## config.mk

```make
export PLATFORM = asap7
export DESIGN_NAME = control_decoder
export DESIGN_NICKNAME = d
export VERILOG_FILES = /design/src/rtl/control_decoder.sv
export SDC_FILE = /design/constraint.sdc
export NUM_CORES = 1
export LEC_CHECK = 0
export BUFFER_PORTS_ARGS = -buffer_cell BUFx2_ASAP7_75t_R
export CAP_MARGIN = 20
export CORE_AREA = 2 2 6.1 6.3
export CORNER = WC
export DETAILED_ROUTE_END_ITERATION = 10
export DIE_AREA = 0 0 8.1 8.3
export PLACE_DENSITY_LB_ADDON = 0.1
export SETUP_SLACK_MARGIN = 15.0
export SYNTH_ARGS = -nofsm -noshare
export SYNTH_HDL_FRONTEND = slang
export SYNTH_SLANG_ARGS = --single-unit
```

## constraint.sdc

```tcl
# times in ps, capacitances in fF
create_clock -name vclk -period 695
set_input_delay 139 -clock vclk [all_inputs]
set_output_delay 139 -clock vclk [all_outputs]
set_load 1 [all_outputs]
```

## src/rtl/control_decoder.sv

```systemverilog
// Main instruction decoder of the 8-bit CPU: turns the instruction byte, execution
// phase and carry flag into every datapath and sequencing strobe, with zero latency.
module control_decoder (
    input  logic       clk,
    input  logic       rst,
    input  logic [7:0] inst,
    input  logic       cycle,
    input  logic       carry,
    output logic       M,
    output logic       S,
    output logic       J,
    output logic       LJ,
    output logic       CLI,
    output logic       LJR,
    output logic       MW,
    output logic       MC,
    output logic       RD,
    output logic       WR,
    output logic       Y,
    output logic [1:0] RS,
    output logic       WA,
    output logic       ISP,
    output logic       WC,
    output logic [3:0] ALU,
    output logic [7:0] SIG
);

    logic grp0;
    logic alu_class;

    // Clock and reset are kept only so every block shares the same port shape.
    logic unused_clk_rst;
    assign unused_clk_rst = clk ^ rst;

    // grp0: top three opcode bits clear; alu_class: instructions that write back through the ALU.
    assign grp0      = ~inst[7] & ~inst[6] & ~inst[5];
    assign alu_class = (inst[6] & ~inst[7]) | (cycle & inst[6] & inst[5]);

    assign M   = inst[7] & ~inst[6] & cycle;
    assign S   = inst[4];
    assign J   = inst[7] & inst[6] & inst[5] & cycle & ~(carry & inst[4]);
    assign LJ  = grp0 & inst[4] & ~inst[3];
    assign CLI = LJ & inst[1];
    assign LJR = LJ & inst[2];
    assign MW  = M & inst[5];
    assign MC  = inst[7] & ~cycle;
    assign RD  = grp0 & ~inst[4] & inst[2];
    assign WR  = grp0 & ~inst[4] & inst[3];
    assign Y   = inst[5];
    assign RS  = inst[1:0];
    assign ALU = inst[3:0];
    assign ISP = ~inst[7] & ~inst[6] & inst[5];
    assign WA  = (M & ~inst[5]) | (alu_class & ~(inst[4] & ~inst[3]));
    assign WC  = (alu_class | ISP) & inst[4];

    always_comb begin
        SIG = 8'h00;
        if (grp0 && inst[4] && inst[3]) begin
            SIG = 8'h01 << inst[2:0];
        end
    end

endmodule

```

==> impl_results.md, run 1 <==
* Status: finished clean
* Post-synthesis compound-gate area fraction at a little under a tenth
* Die Footprint at 67.2 um2
* Static leakage at 103 nW
* Area taken by flip-flops and latches at 0 um2
* Crit Path Max Fanout at 11
* Maximum Capacitance Violations at 0
* Total routed wirelength at 178 um
* Count of unresolved DRC violations after routing at 0
* Final Total Pwr at 0.00000528 W
* Overflow left after global routing at 0
* RSZ-0062 raised after global routing: no
* Setup crit end kind: output pin
* Number of design-rule violations left by the first detailed-router iteration at 17
* Critical path class: input port to output pin
* Final Net Count at 88
* Syn avg cell area at 0.0967 um2
* Largest net degree at the start of global routing at 12
* Core Rows at 15
* Bufs and invs on worst path at 3
* Kind of start point of the critical path: input port
* Cell with the most instances on the worst path: BUFx2_ASAP7_75t_R
* Uppermost metal layer occupied by signal nets: M5
* # IOs at 40
* Shortest clock period the worst path allows after layout at 513 ps
* VDD IR max at 0.000155 V
* Clkbuf count at 0
* Required time of the critical path at around 560 ps
* Achievable frequency at 1950 MHz
* Setup TNS Final at 0 ps
* Max-slew violations at 0
* Number of gates given a new drive strength after cts at 0
* Basic-gate share of the synthesized area counting and, or, nand and nor cells at between 60 and 70%
* DR pass1 iterations at 2
* Unique cell type count in the Yosys netlist at 15
* Hold Startpoint: inst[4]
* Post-Synthesis Net Count at 58
* Area growth, synth to finish at 63.9%
* M2 WL at 58 um
* Via count of the routed design at 530
* Seq/Total Area, Yosys at 0%
* Fraction of synthesized cell area in xor and xnor cells at 0%
* Number of port buffers at 38
* Final antenna-violating net count at 0
* Share of synthesized cell area in full adder, half adder and majority cells at 0%
* Count of synthesis-stage warnings from yosys at 1
* Overall die width at 8.10 um
* Cell count of the worst hold path at 2
* Synth Instances at 46
* Placeable core region at 16.2 um2
* Delay of the slowest cell on the worst path at 80 ps
* Min-Delay Path Class: input port to output pin
* Highest-count cells in the layout ignoring fill and taps: BUFx2_ASAP7_75t_R, AND4x2_ASAP7_75t_R, AND3x1_ASAP7_75t_R
* Total power per unit cell area at 724 mW/mm2
* Total global routing track utilization at 2.95%
* Final GP Congestion at 0.555
* Cell Area, Synth at ~4.4 um2
* Post-route clock period utilization at roughly three quarters
* Routed wl M4 at between 30 and 40 um
* Seq Cell Count at 0
* Dominant combinational cell family by area after synthesis: simple AND/OR/NAND/NOR gates
* Number of endpoints failing setup at the final stage at 0
* Worst Path Arrival at 374 ps
* Worst max-slew margin expressed relative to the limit at roughly four fifths
* Number of setup buffers added after CTS at 0
* Starting density of the core at 27.5%
* Post-detail-place hpwl at approximately 160 um
* Measured slew at the worst slew-check pin at 69.1 ps
* Routed wire length per instance at 1.71 um
* Hold Vio Cnt, Final at 0
* Vias in the first global route at roughly 500
* WL M3 at 69 um
* Worst-path cell with the longest stage delay: AND4x2_ASAP7_75t_R
* Cell breakdown of the critical path: BUFx2, INVx3, AND4x2, AND5x1, BUFx2
* Proportion of layout cells with a drive suffix above 1 at 74.3%
* CP top delay family: simple AND/OR/NAND/NOR gates
* Number of diodes added for antenna fixing at 0
* Number of vias per cell after detailed routing at 5.10
* DIE HEIGHT at 8.30 um
* Number of hold buffers added after CTS at 0
* Worst-case hold path end point: S
* Fillers at 100
* Most common cell after layout, fill and taps aside: BUFx2_ASAP7_75t_R
* Wire length of the first global-routing pass at between 200 and 300 um
area by class of cell:
type                       instances  area (um2)  share of cell area (%)
multi-input combinational         29        3.27                    44.8
timing repair buffer              38        2.77                    38.0
tap                               30       0.875                    12.0
inverter                           7       0.379                    5.20
worst max-delay path by stage:
stage	from	to	slack, ps	cells past startpoint
after floorplan	inst[7]	SIG[3]	260	4
after global placement	inst[5]	SIG[7]	180	5
after detailed placement	inst[5]	SIG[7]	182	5
after CTS	inst[5]	SIG[7]	182	5
after global routing	inst[5]	SIG[7]	176	5
final	inst[5]	SIG[7]	182	5
cell families after synthesis:
| logic type | after synthesis |
|---|---|
| buffers and inverters | 17 |
| and+or+nand+nor | 25 |
| AOI/OAI and AO/OA | 4 |
per-stage QoR:
step	setup slack (ps)	hold slack (ps)	instances	util, %	instance area (um2)
global placement	180	344	104	45.0	7.29
floorplan	260	288	46	-	4.45
finish	182	342	104	45.0	7.29
CTS	182	344	104	45.0	7.29
global route	176	347	104	45.0	7.29
detailed placement	182	344	104	45.0	7.29
where the power goes:
| part | switching, W | internal [W] | leakage, nW |
|---|---|---|---|
| clock | 0 | 0 | 0 |
| sequential | 0 | 0 | 0 |
| combinational | 0.00000283 | 0.00000235 | 103 |
| total | 0.00000283 | 0.00000235 | 103 |
layer usage:
metal | vias to the layer above | GRT usage (%)
M1 | 215 | -
M2 | 249 | 5.16
M3 | 50 | 5.34
M4 | 16 | 3.06
M5 | 0 | 1.06
M6 | 0 | 0
M7 | - | 0
cells in the mapped netlist:
cell type,n,area share [%]
BUFx2_ASAP7_75t_R,9,15
AND4x2_ASAP7_75t_R,7,18
AND2x2_ASAP7_75t_R,3,5.9
INVx1_ASAP7_75t_R,4,3.9
BUFx6f_ASAP7_75t_R,1,3.3
OA21x2_ASAP7_75t_R,2,4.6
AO21x1_ASAP7_75t_R,1,2.0
INVx2_ASAP7_75t_R,1,1.3
NAND2x1_ASAP7_75t_R,2,3.9
AO32x1_ASAP7_75t_R,1,2.6
INVx3_ASAP7_75t_R,2,3.3
AND3x1_ASAP7_75t_R,6,12
AND5x2_ASAP7_75t_R,2,13
AND5x1_ASAP7_75t_R,2,5.2
NOR2x1_ASAP7_75t_R,3,5.9
Power figures use the tool's default switching activity.
==> run 2, diff against run 1 <==
--- a/config.mk
+++ b/config.mk
@@ -5,6 +5,7 @@
 export SDC_FILE = /design/constraint.sdc
 export NUM_CORES = 1
 export LEC_CHECK = 0
+export ABC_AREA = 1
 export BUFFER_PORTS_ARGS = -buffer_cell BUFx2_ASAP7_75t_R
 export CAP_MARGIN = 20
 export CORE_AREA = 2 2 6.1 6.3
==> constraint.sdc (replaced) <==
# times in ps, capacitances in fF
create_clock -name vclk -period 500
set_input_delay 100 -clock vclk [all_inputs]
set_output_delay 100 -clock vclk [all_outputs]
set_load 1 [all_outputs]
==> impl_results.md, run 2 <==
* Syn avg cell area at 0.0921 um2
* Overall die width at 8.10 um
* Final hold slack at 254 ps
* Count of synthesis-stage warnings from yosys at 1
* Shortest clock period the worst path allows after layout at 385 ps
* RSZ-0062 raised after global routing: no
* Number of vias per cell after detailed routing at 4.94
* Routed wire length per instance at between 1 and 1.5 um
* Number of port buffers at 38
* Unique cell type count in the Yosys netlist at 16
* Cell with the most instances on the worst path: BUFx2_ASAP7_75t_R
* Kind of start point of the critical path: input port
* Final GP Congestion at 0.534
* Cell breakdown of the critical path: BUFx2, INVx1, AND3x1, AND3x2, BUFx2
* Most common library cells after synthesis: NOR2x1_ASAP7_75t_R, BUFx2_ASAP7_75t_R, AND3x1_ASAP7_75t_R, INVx1_ASAP7_75t_R, OR3x1_ASAP7_75t_R
* Measured slew at the worst slew-check pin at 74.7 ps
* Static leakage at 102 nW
* Share of Yosys cell area claimed by the top area cell type at around 16%
* Final antenna-violating net count at 0
* Via count of the routed design at 558
* Worst-path cell with the longest stage delay: AND3x1_ASAP7_75t_R
* Core Rows at 15
* Worst Path Arrival at around 280 ps
* Most instantiated library cell after synthesis: NOR2x1_ASAP7_75t_R
* Reg power frac at 0%
* Logic pwr share at 100.0%
* Number of hold buffers added after CTS at 0
* Clock power share at 0%
* Synth Instances at 54
* Max-slew violations at 0
* Most common cell after layout, fill and taps aside: BUFx2_ASAP7_75t_R
* Achievable frequency at between 2000 and 3000 MHz
* Highest-count cells in the layout ignoring fill and taps: BUFx2_ASAP7_75t_R, NOR2x1_ASAP7_75t_R, INVx1_ASAP7_75t_R, AND3x1_ASAP7_75t_R, OR3x1_ASAP7_75t_R
* M2 WL at between 50 and 60 um
* Total global routing track utilization at 2.81%
* Vias in the first global route at roughly 530
* Overflow left after global routing at 0
* Required time of the critical path at 400 ps
* Dominant cells by area after synthesis: NOR2x1_ASAP7_75t_R, AND3x1_ASAP7_75t_R, BUFx2_ASAP7_75t_R
* Die Footprint at 67.2 um2
* Total routed wirelength at 164 um
* Worst max-slew margin expressed relative to the limit at 76.7%
* Number of endpoints failing setup at the final stage at 0
* Proportion of layout cells with a drive suffix above 1 at 56.6%
* Setup TNS Final at 0 ps
* Seq/Total Area, Yosys at 0%
* Critical path class: input port to output pin
* WL M3 at 67 um
* Min-Delay Path Class: input port to output pin
* Number of gates given a new drive strength after cts at 0
* Final Net Count at 97
* Seq Cell Count at 0
* Wire length of the first global-routing pass at between 200 and 300 um
* Area growth, synth to finish at 59.8%
* Largest net degree at the start of global routing at 10
* Starting density of the core at 30.7%
* Post-Synthesis Net Count at 66
* Number of setup buffers added after CTS at 0
* Switching share of total power at 56.1%
* Maximum Capacitance Violations at 0
* Placeable core region at about 16 um2
* Status: finished clean
* Number of design-rule violations left by the first detailed-router iteration at 0
* Clkbuf count at 0
* DIE HEIGHT at 8.30 um
* Post-route clock period utilization at 77.0%
* Setup crit end kind: output pin
* Routed wl M4 at roughly 23 um
* Total power per unit cell area at just over 1000 mW/mm2
* Crit Path Max Fanout at 8
* Number of diodes added for antenna fixing at 0
* Delay of the slowest cell on the worst path at 43 ps
* Biggest area consumer among synthesized cells: NOR2x1_ASAP7_75t_R
* VDD IR max at ~0.00028 V
* Post-detail-place hpwl at 153 um
* Hold Vio Cnt, Final at 0
* Switching power summed over all nets at 0.00000455 W
* # IOs at 40
* Count of unresolved DRC violations after routing at 0
* Cell Area, Synth at 4.97 um2
* Internal at ~0.0000035 W
* Area taken by flip-flops and latches at 0 um2
* DR pass1 iterations at 1
-- run 2: cell types whose count changed after synthesis, moves of 2 or more --
cell                 before  now
AND4x2_ASAP7_75t_R        7    1
NOR2x1_ASAP7_75t_R        3    9
OR3x1_ASAP7_75t_R         0    5
INVx1_ASAP7_75t_R         4    7
AND5x1_ASAP7_75t_R        2    0
AND5x2_ASAP7_75t_R        2    0
INVx3_ASAP7_75t_R         2    0
NAND2x1_ASAP7_75t_R       2    4
OA21x2_ASAP7_75t_R        2    0
OAI21x1_ASAP7_75t_R       0    2
-- run 2: worst max-delay path, delay by kind of cell --
family,cells,cell delay [ps]
buffers and inverters,3,101
AND/OR/NAND/NOR,2,82
-- run 2: cells by family after synthesis --
group	after synthesis	synth area share [%]
and+or+nand+nor	35	73.3
buffers and inverters	16	19.6
AOI/OAI and AO/OA	3	7.04
-- run 2: final cells by class --
| cell class | count | area, um2 |
|---|---|---|
| fillers | 116 | 8.24 |
| multi-input cells | 38 | 3.99 |
| repair buffers | 38 | 2.77 |
| well taps | 30 | 0.875 |
| inverters | 7 | 0.306 |
-- run 2: power groups by stage --
| stage | Sequential, W | Clock, W | Combinational [W] |
|---|---|---|---|
| after floorplan | 0 | 0 | 0.00000485 |
| after global placement | 0 | 0 | 0.00000824 |
| after detailed placement | 0 | 0 | 0.00000824 |
| after CTS | 0 | 0 | 0.00000826 |
| after global routing | 0 | 0 | 0.00000861 |
| final | 0 | 0 | 0.00000811 |
-- run 2: metal layers --
metal,global-route usage [%],part of all wire [%],up-vias
M7,0,0,-
M6,0,0,0
M5,1.37,12,0
M4,1.98,14,22
M3,5.52,41,46
M2,4.90,32,266
M1,-,-,224
-- run 2: path summary, 6_finish.rpt --
check,startpoint,to,slack [ps],cells after the start
worst max-delay path,inst[1],SIG[4],115,5
worst min-delay path,inst[3],ALU[3],254,2
-- run 2: stage by stage --
step / area [um2] / power [W] / utilization (%) / setup slack (ps) / cells
2_1_floorplan: 4.97 / 0.00000485 / - / 190 / 54
3_3_place_gp: 7.95 / 0.00000824 / 49.1 / 114 / 113
3_5_place_dp: 7.95 / 0.00000824 / 49.1 / 115 / 113
4_1_cts: 7.95 / 0.00000826 / 49.1 / 114 / 113
5_1_grt: 7.95 / 0.00000861 / 49.1 / 106 / 113
6_report: 7.95 / 0.00000811 / 49.1 / 115 / 113
==> run 3, diff against run 2 <==
==> constraint.sdc (replaced) <==
# times in ps, capacitances in fF
create_clock -name vclk -period 325
set_input_delay 65 -clock vclk [all_inputs]
set_output_delay 65 -clock vclk [all_outputs]
set_load 1 [all_outputs]
==> impl_results.md, run 3 (synthesis gave the netlist of run 2 again) <==
* VDD IR max at 0.000444 V
* Achievable frequency at 3340 MHz
* Vias in the first global route at 522
* Total power per unit cell area at roughly 1600 mW/mm2
* Final antenna-violating net count at 0
* Min-Delay Path Class: input port to output pin
* Hold Vio Cnt, Final at 0
* Placeable core region at between 15 and 20 um2
* Number of endpoints failing setup at the final stage at 0
* Switching power summed over all nets at 0.00000709 W
* Clkbuf count at 0
* Logic pwr share at between 90% and 100%
* WL M3 at 67 um
* Area taken by flip-flops and latches at 0 um2
* # IOs at 40
* Proportion of layout cells with a drive suffix above 1 at 58.8%
* Required time of the critical path at around 260 ps
* Routed wire length per instance at 1.45 um
* Critical path class: input port to output pin
* Static leakage at 105 nW
* Post-route clock period utilization at just over 90%
* Overall die width at between 8 and 9 um
* Kind of start point of the critical path: input port
* Final GP Congestion at 0.503
* Routed wl M4 at 22 um
* Area growth, synth to finish at 63.6%
* Post-detail-place hpwl at 155 um
* Number of hold buffers added after CTS at 0
* Clock power share at 0%
* Core Rows at 15
* Number of port buffers at 38
* Via count of the routed design at around 550
* Setup TNS Final at 0 ps
* DIE HEIGHT at slightly above 8 um
* Number of setup buffers added after CTS at 0
* Worst max-slew margin expressed relative to the limit at 76.8%
* Seq Cell Count at 0
* Die Footprint at 67.2 um2
* Most common cell after layout, fill and taps aside: BUFx2_ASAP7_75t_R
* DR pass1 iterations at 1
* Maximum Capacitance Violations at 0
* Worst Path Arrival at 234 ps
* Final Total Pwr at 0.0000129 W
* Starting density of the core at 30.7%
* Switching share of total power at 55.0%
* Status: finished clean
* Wire length of the first global-routing pass at between 200 and 300 um
* Crit Path Max Fanout at 8
* Final Net Count at 99
* Shortest clock period the worst path allows after layout at 299 ps
* Total routed wirelength at 167 um
* Number of vias per cell after detailed routing at 4.80
* Max-slew violations at 0
* Total global routing track utilization at under 10%
* Reg power frac at 0%
* Number of diodes added for antenna fixing at 0
* Number of design-rule violations left by the first detailed-router iteration at 0
* Internal at 0.00000569 W
* Count of unresolved DRC violations after routing at 0
* Highest-count cells in the layout ignoring fill and taps: BUFx2_ASAP7_75t_R, NOR2x1_ASAP7_75t_R, AND3x1_ASAP7_75t_R
* Measured slew at the worst slew-check pin at 74.1 ps
* Largest net degree at the start of global routing at 10
* RSZ-0062 raised after global routing: no
* Setup crit end kind: output pin
* Overflow left after global routing at 0
* M2 WL at 56 um
-- run 3: timing repair --
| item | 4_1_cts | 5_1_grt |
|---|---|---|
| gates resized for setup | 2 | 1 |
| setup endpoints to repair | 4 | 5 |
| pin swaps | 2 | 3 |
-- run 3: power groups by stage --
stage	Sequential (W)	Clock (W)	Combinational, W
after CTS	0	0	0.0000131
after floorplan	0	0	0.00000743
final	0	0	0.0000129
after global routing	0	0	0.0000137
after detailed placement	0	0	0.0000129
after global placement	0	0	0.0000129
-- run 3: stage by stage --
stage                     setup slack [ps]  util, %  instance area (um2)  hold slack (ps)  instances
final                                 26.0     50.3                 8.14              183        115
after global routing                  16.5     50.3                 8.14              186        115
after CTS                             21.4     50.2                 8.12              185        115
after detailed placement              13.8     50.0                 8.09              185        115
after global placement                14.0     50.0                 8.09              185        115
after floorplan                       84.6        -                 4.97              142         54
-- run 3: area by class of cell --
class	count	area [um2]
Fill cell	127	8.05
Inverter	7	0.321
Multi-Input combinational cell	38	3.99
Tap cell	30	0.875
Timing Repair Buffer	40	2.95
-- run 3: final timing paths --
path | end | cells after the start | from | slack (ps)
worst max-delay path | SIG[0] | 5 | inst[7] | 26
worst min-delay path | ALU[3] | 2 | inst[3] | 183
-- run 3: critical path: stages --
cell and delay (ps):
BUFx3_ASAP7_75t_R 31, NOR3x2_ASAP7_75t_R 45, NAND2x2_ASAP7_75t_R 39, NOR2x1_ASAP7_75t_R 20, BUFx2_ASAP7_75t_R 32
-- run 3: layer usage --
metal / vias to the layer above / GRT usage [%] / share of wire, %
M2: 261 / 5.42 / 34
M3: 42 / 5.29 / 40
M6: 0 / 0 / 0
M1: 227 / - / -
M7: - / 0 / 0
M5: 0 / 1.49 / 13
M4: 22 / 1.80 / 13
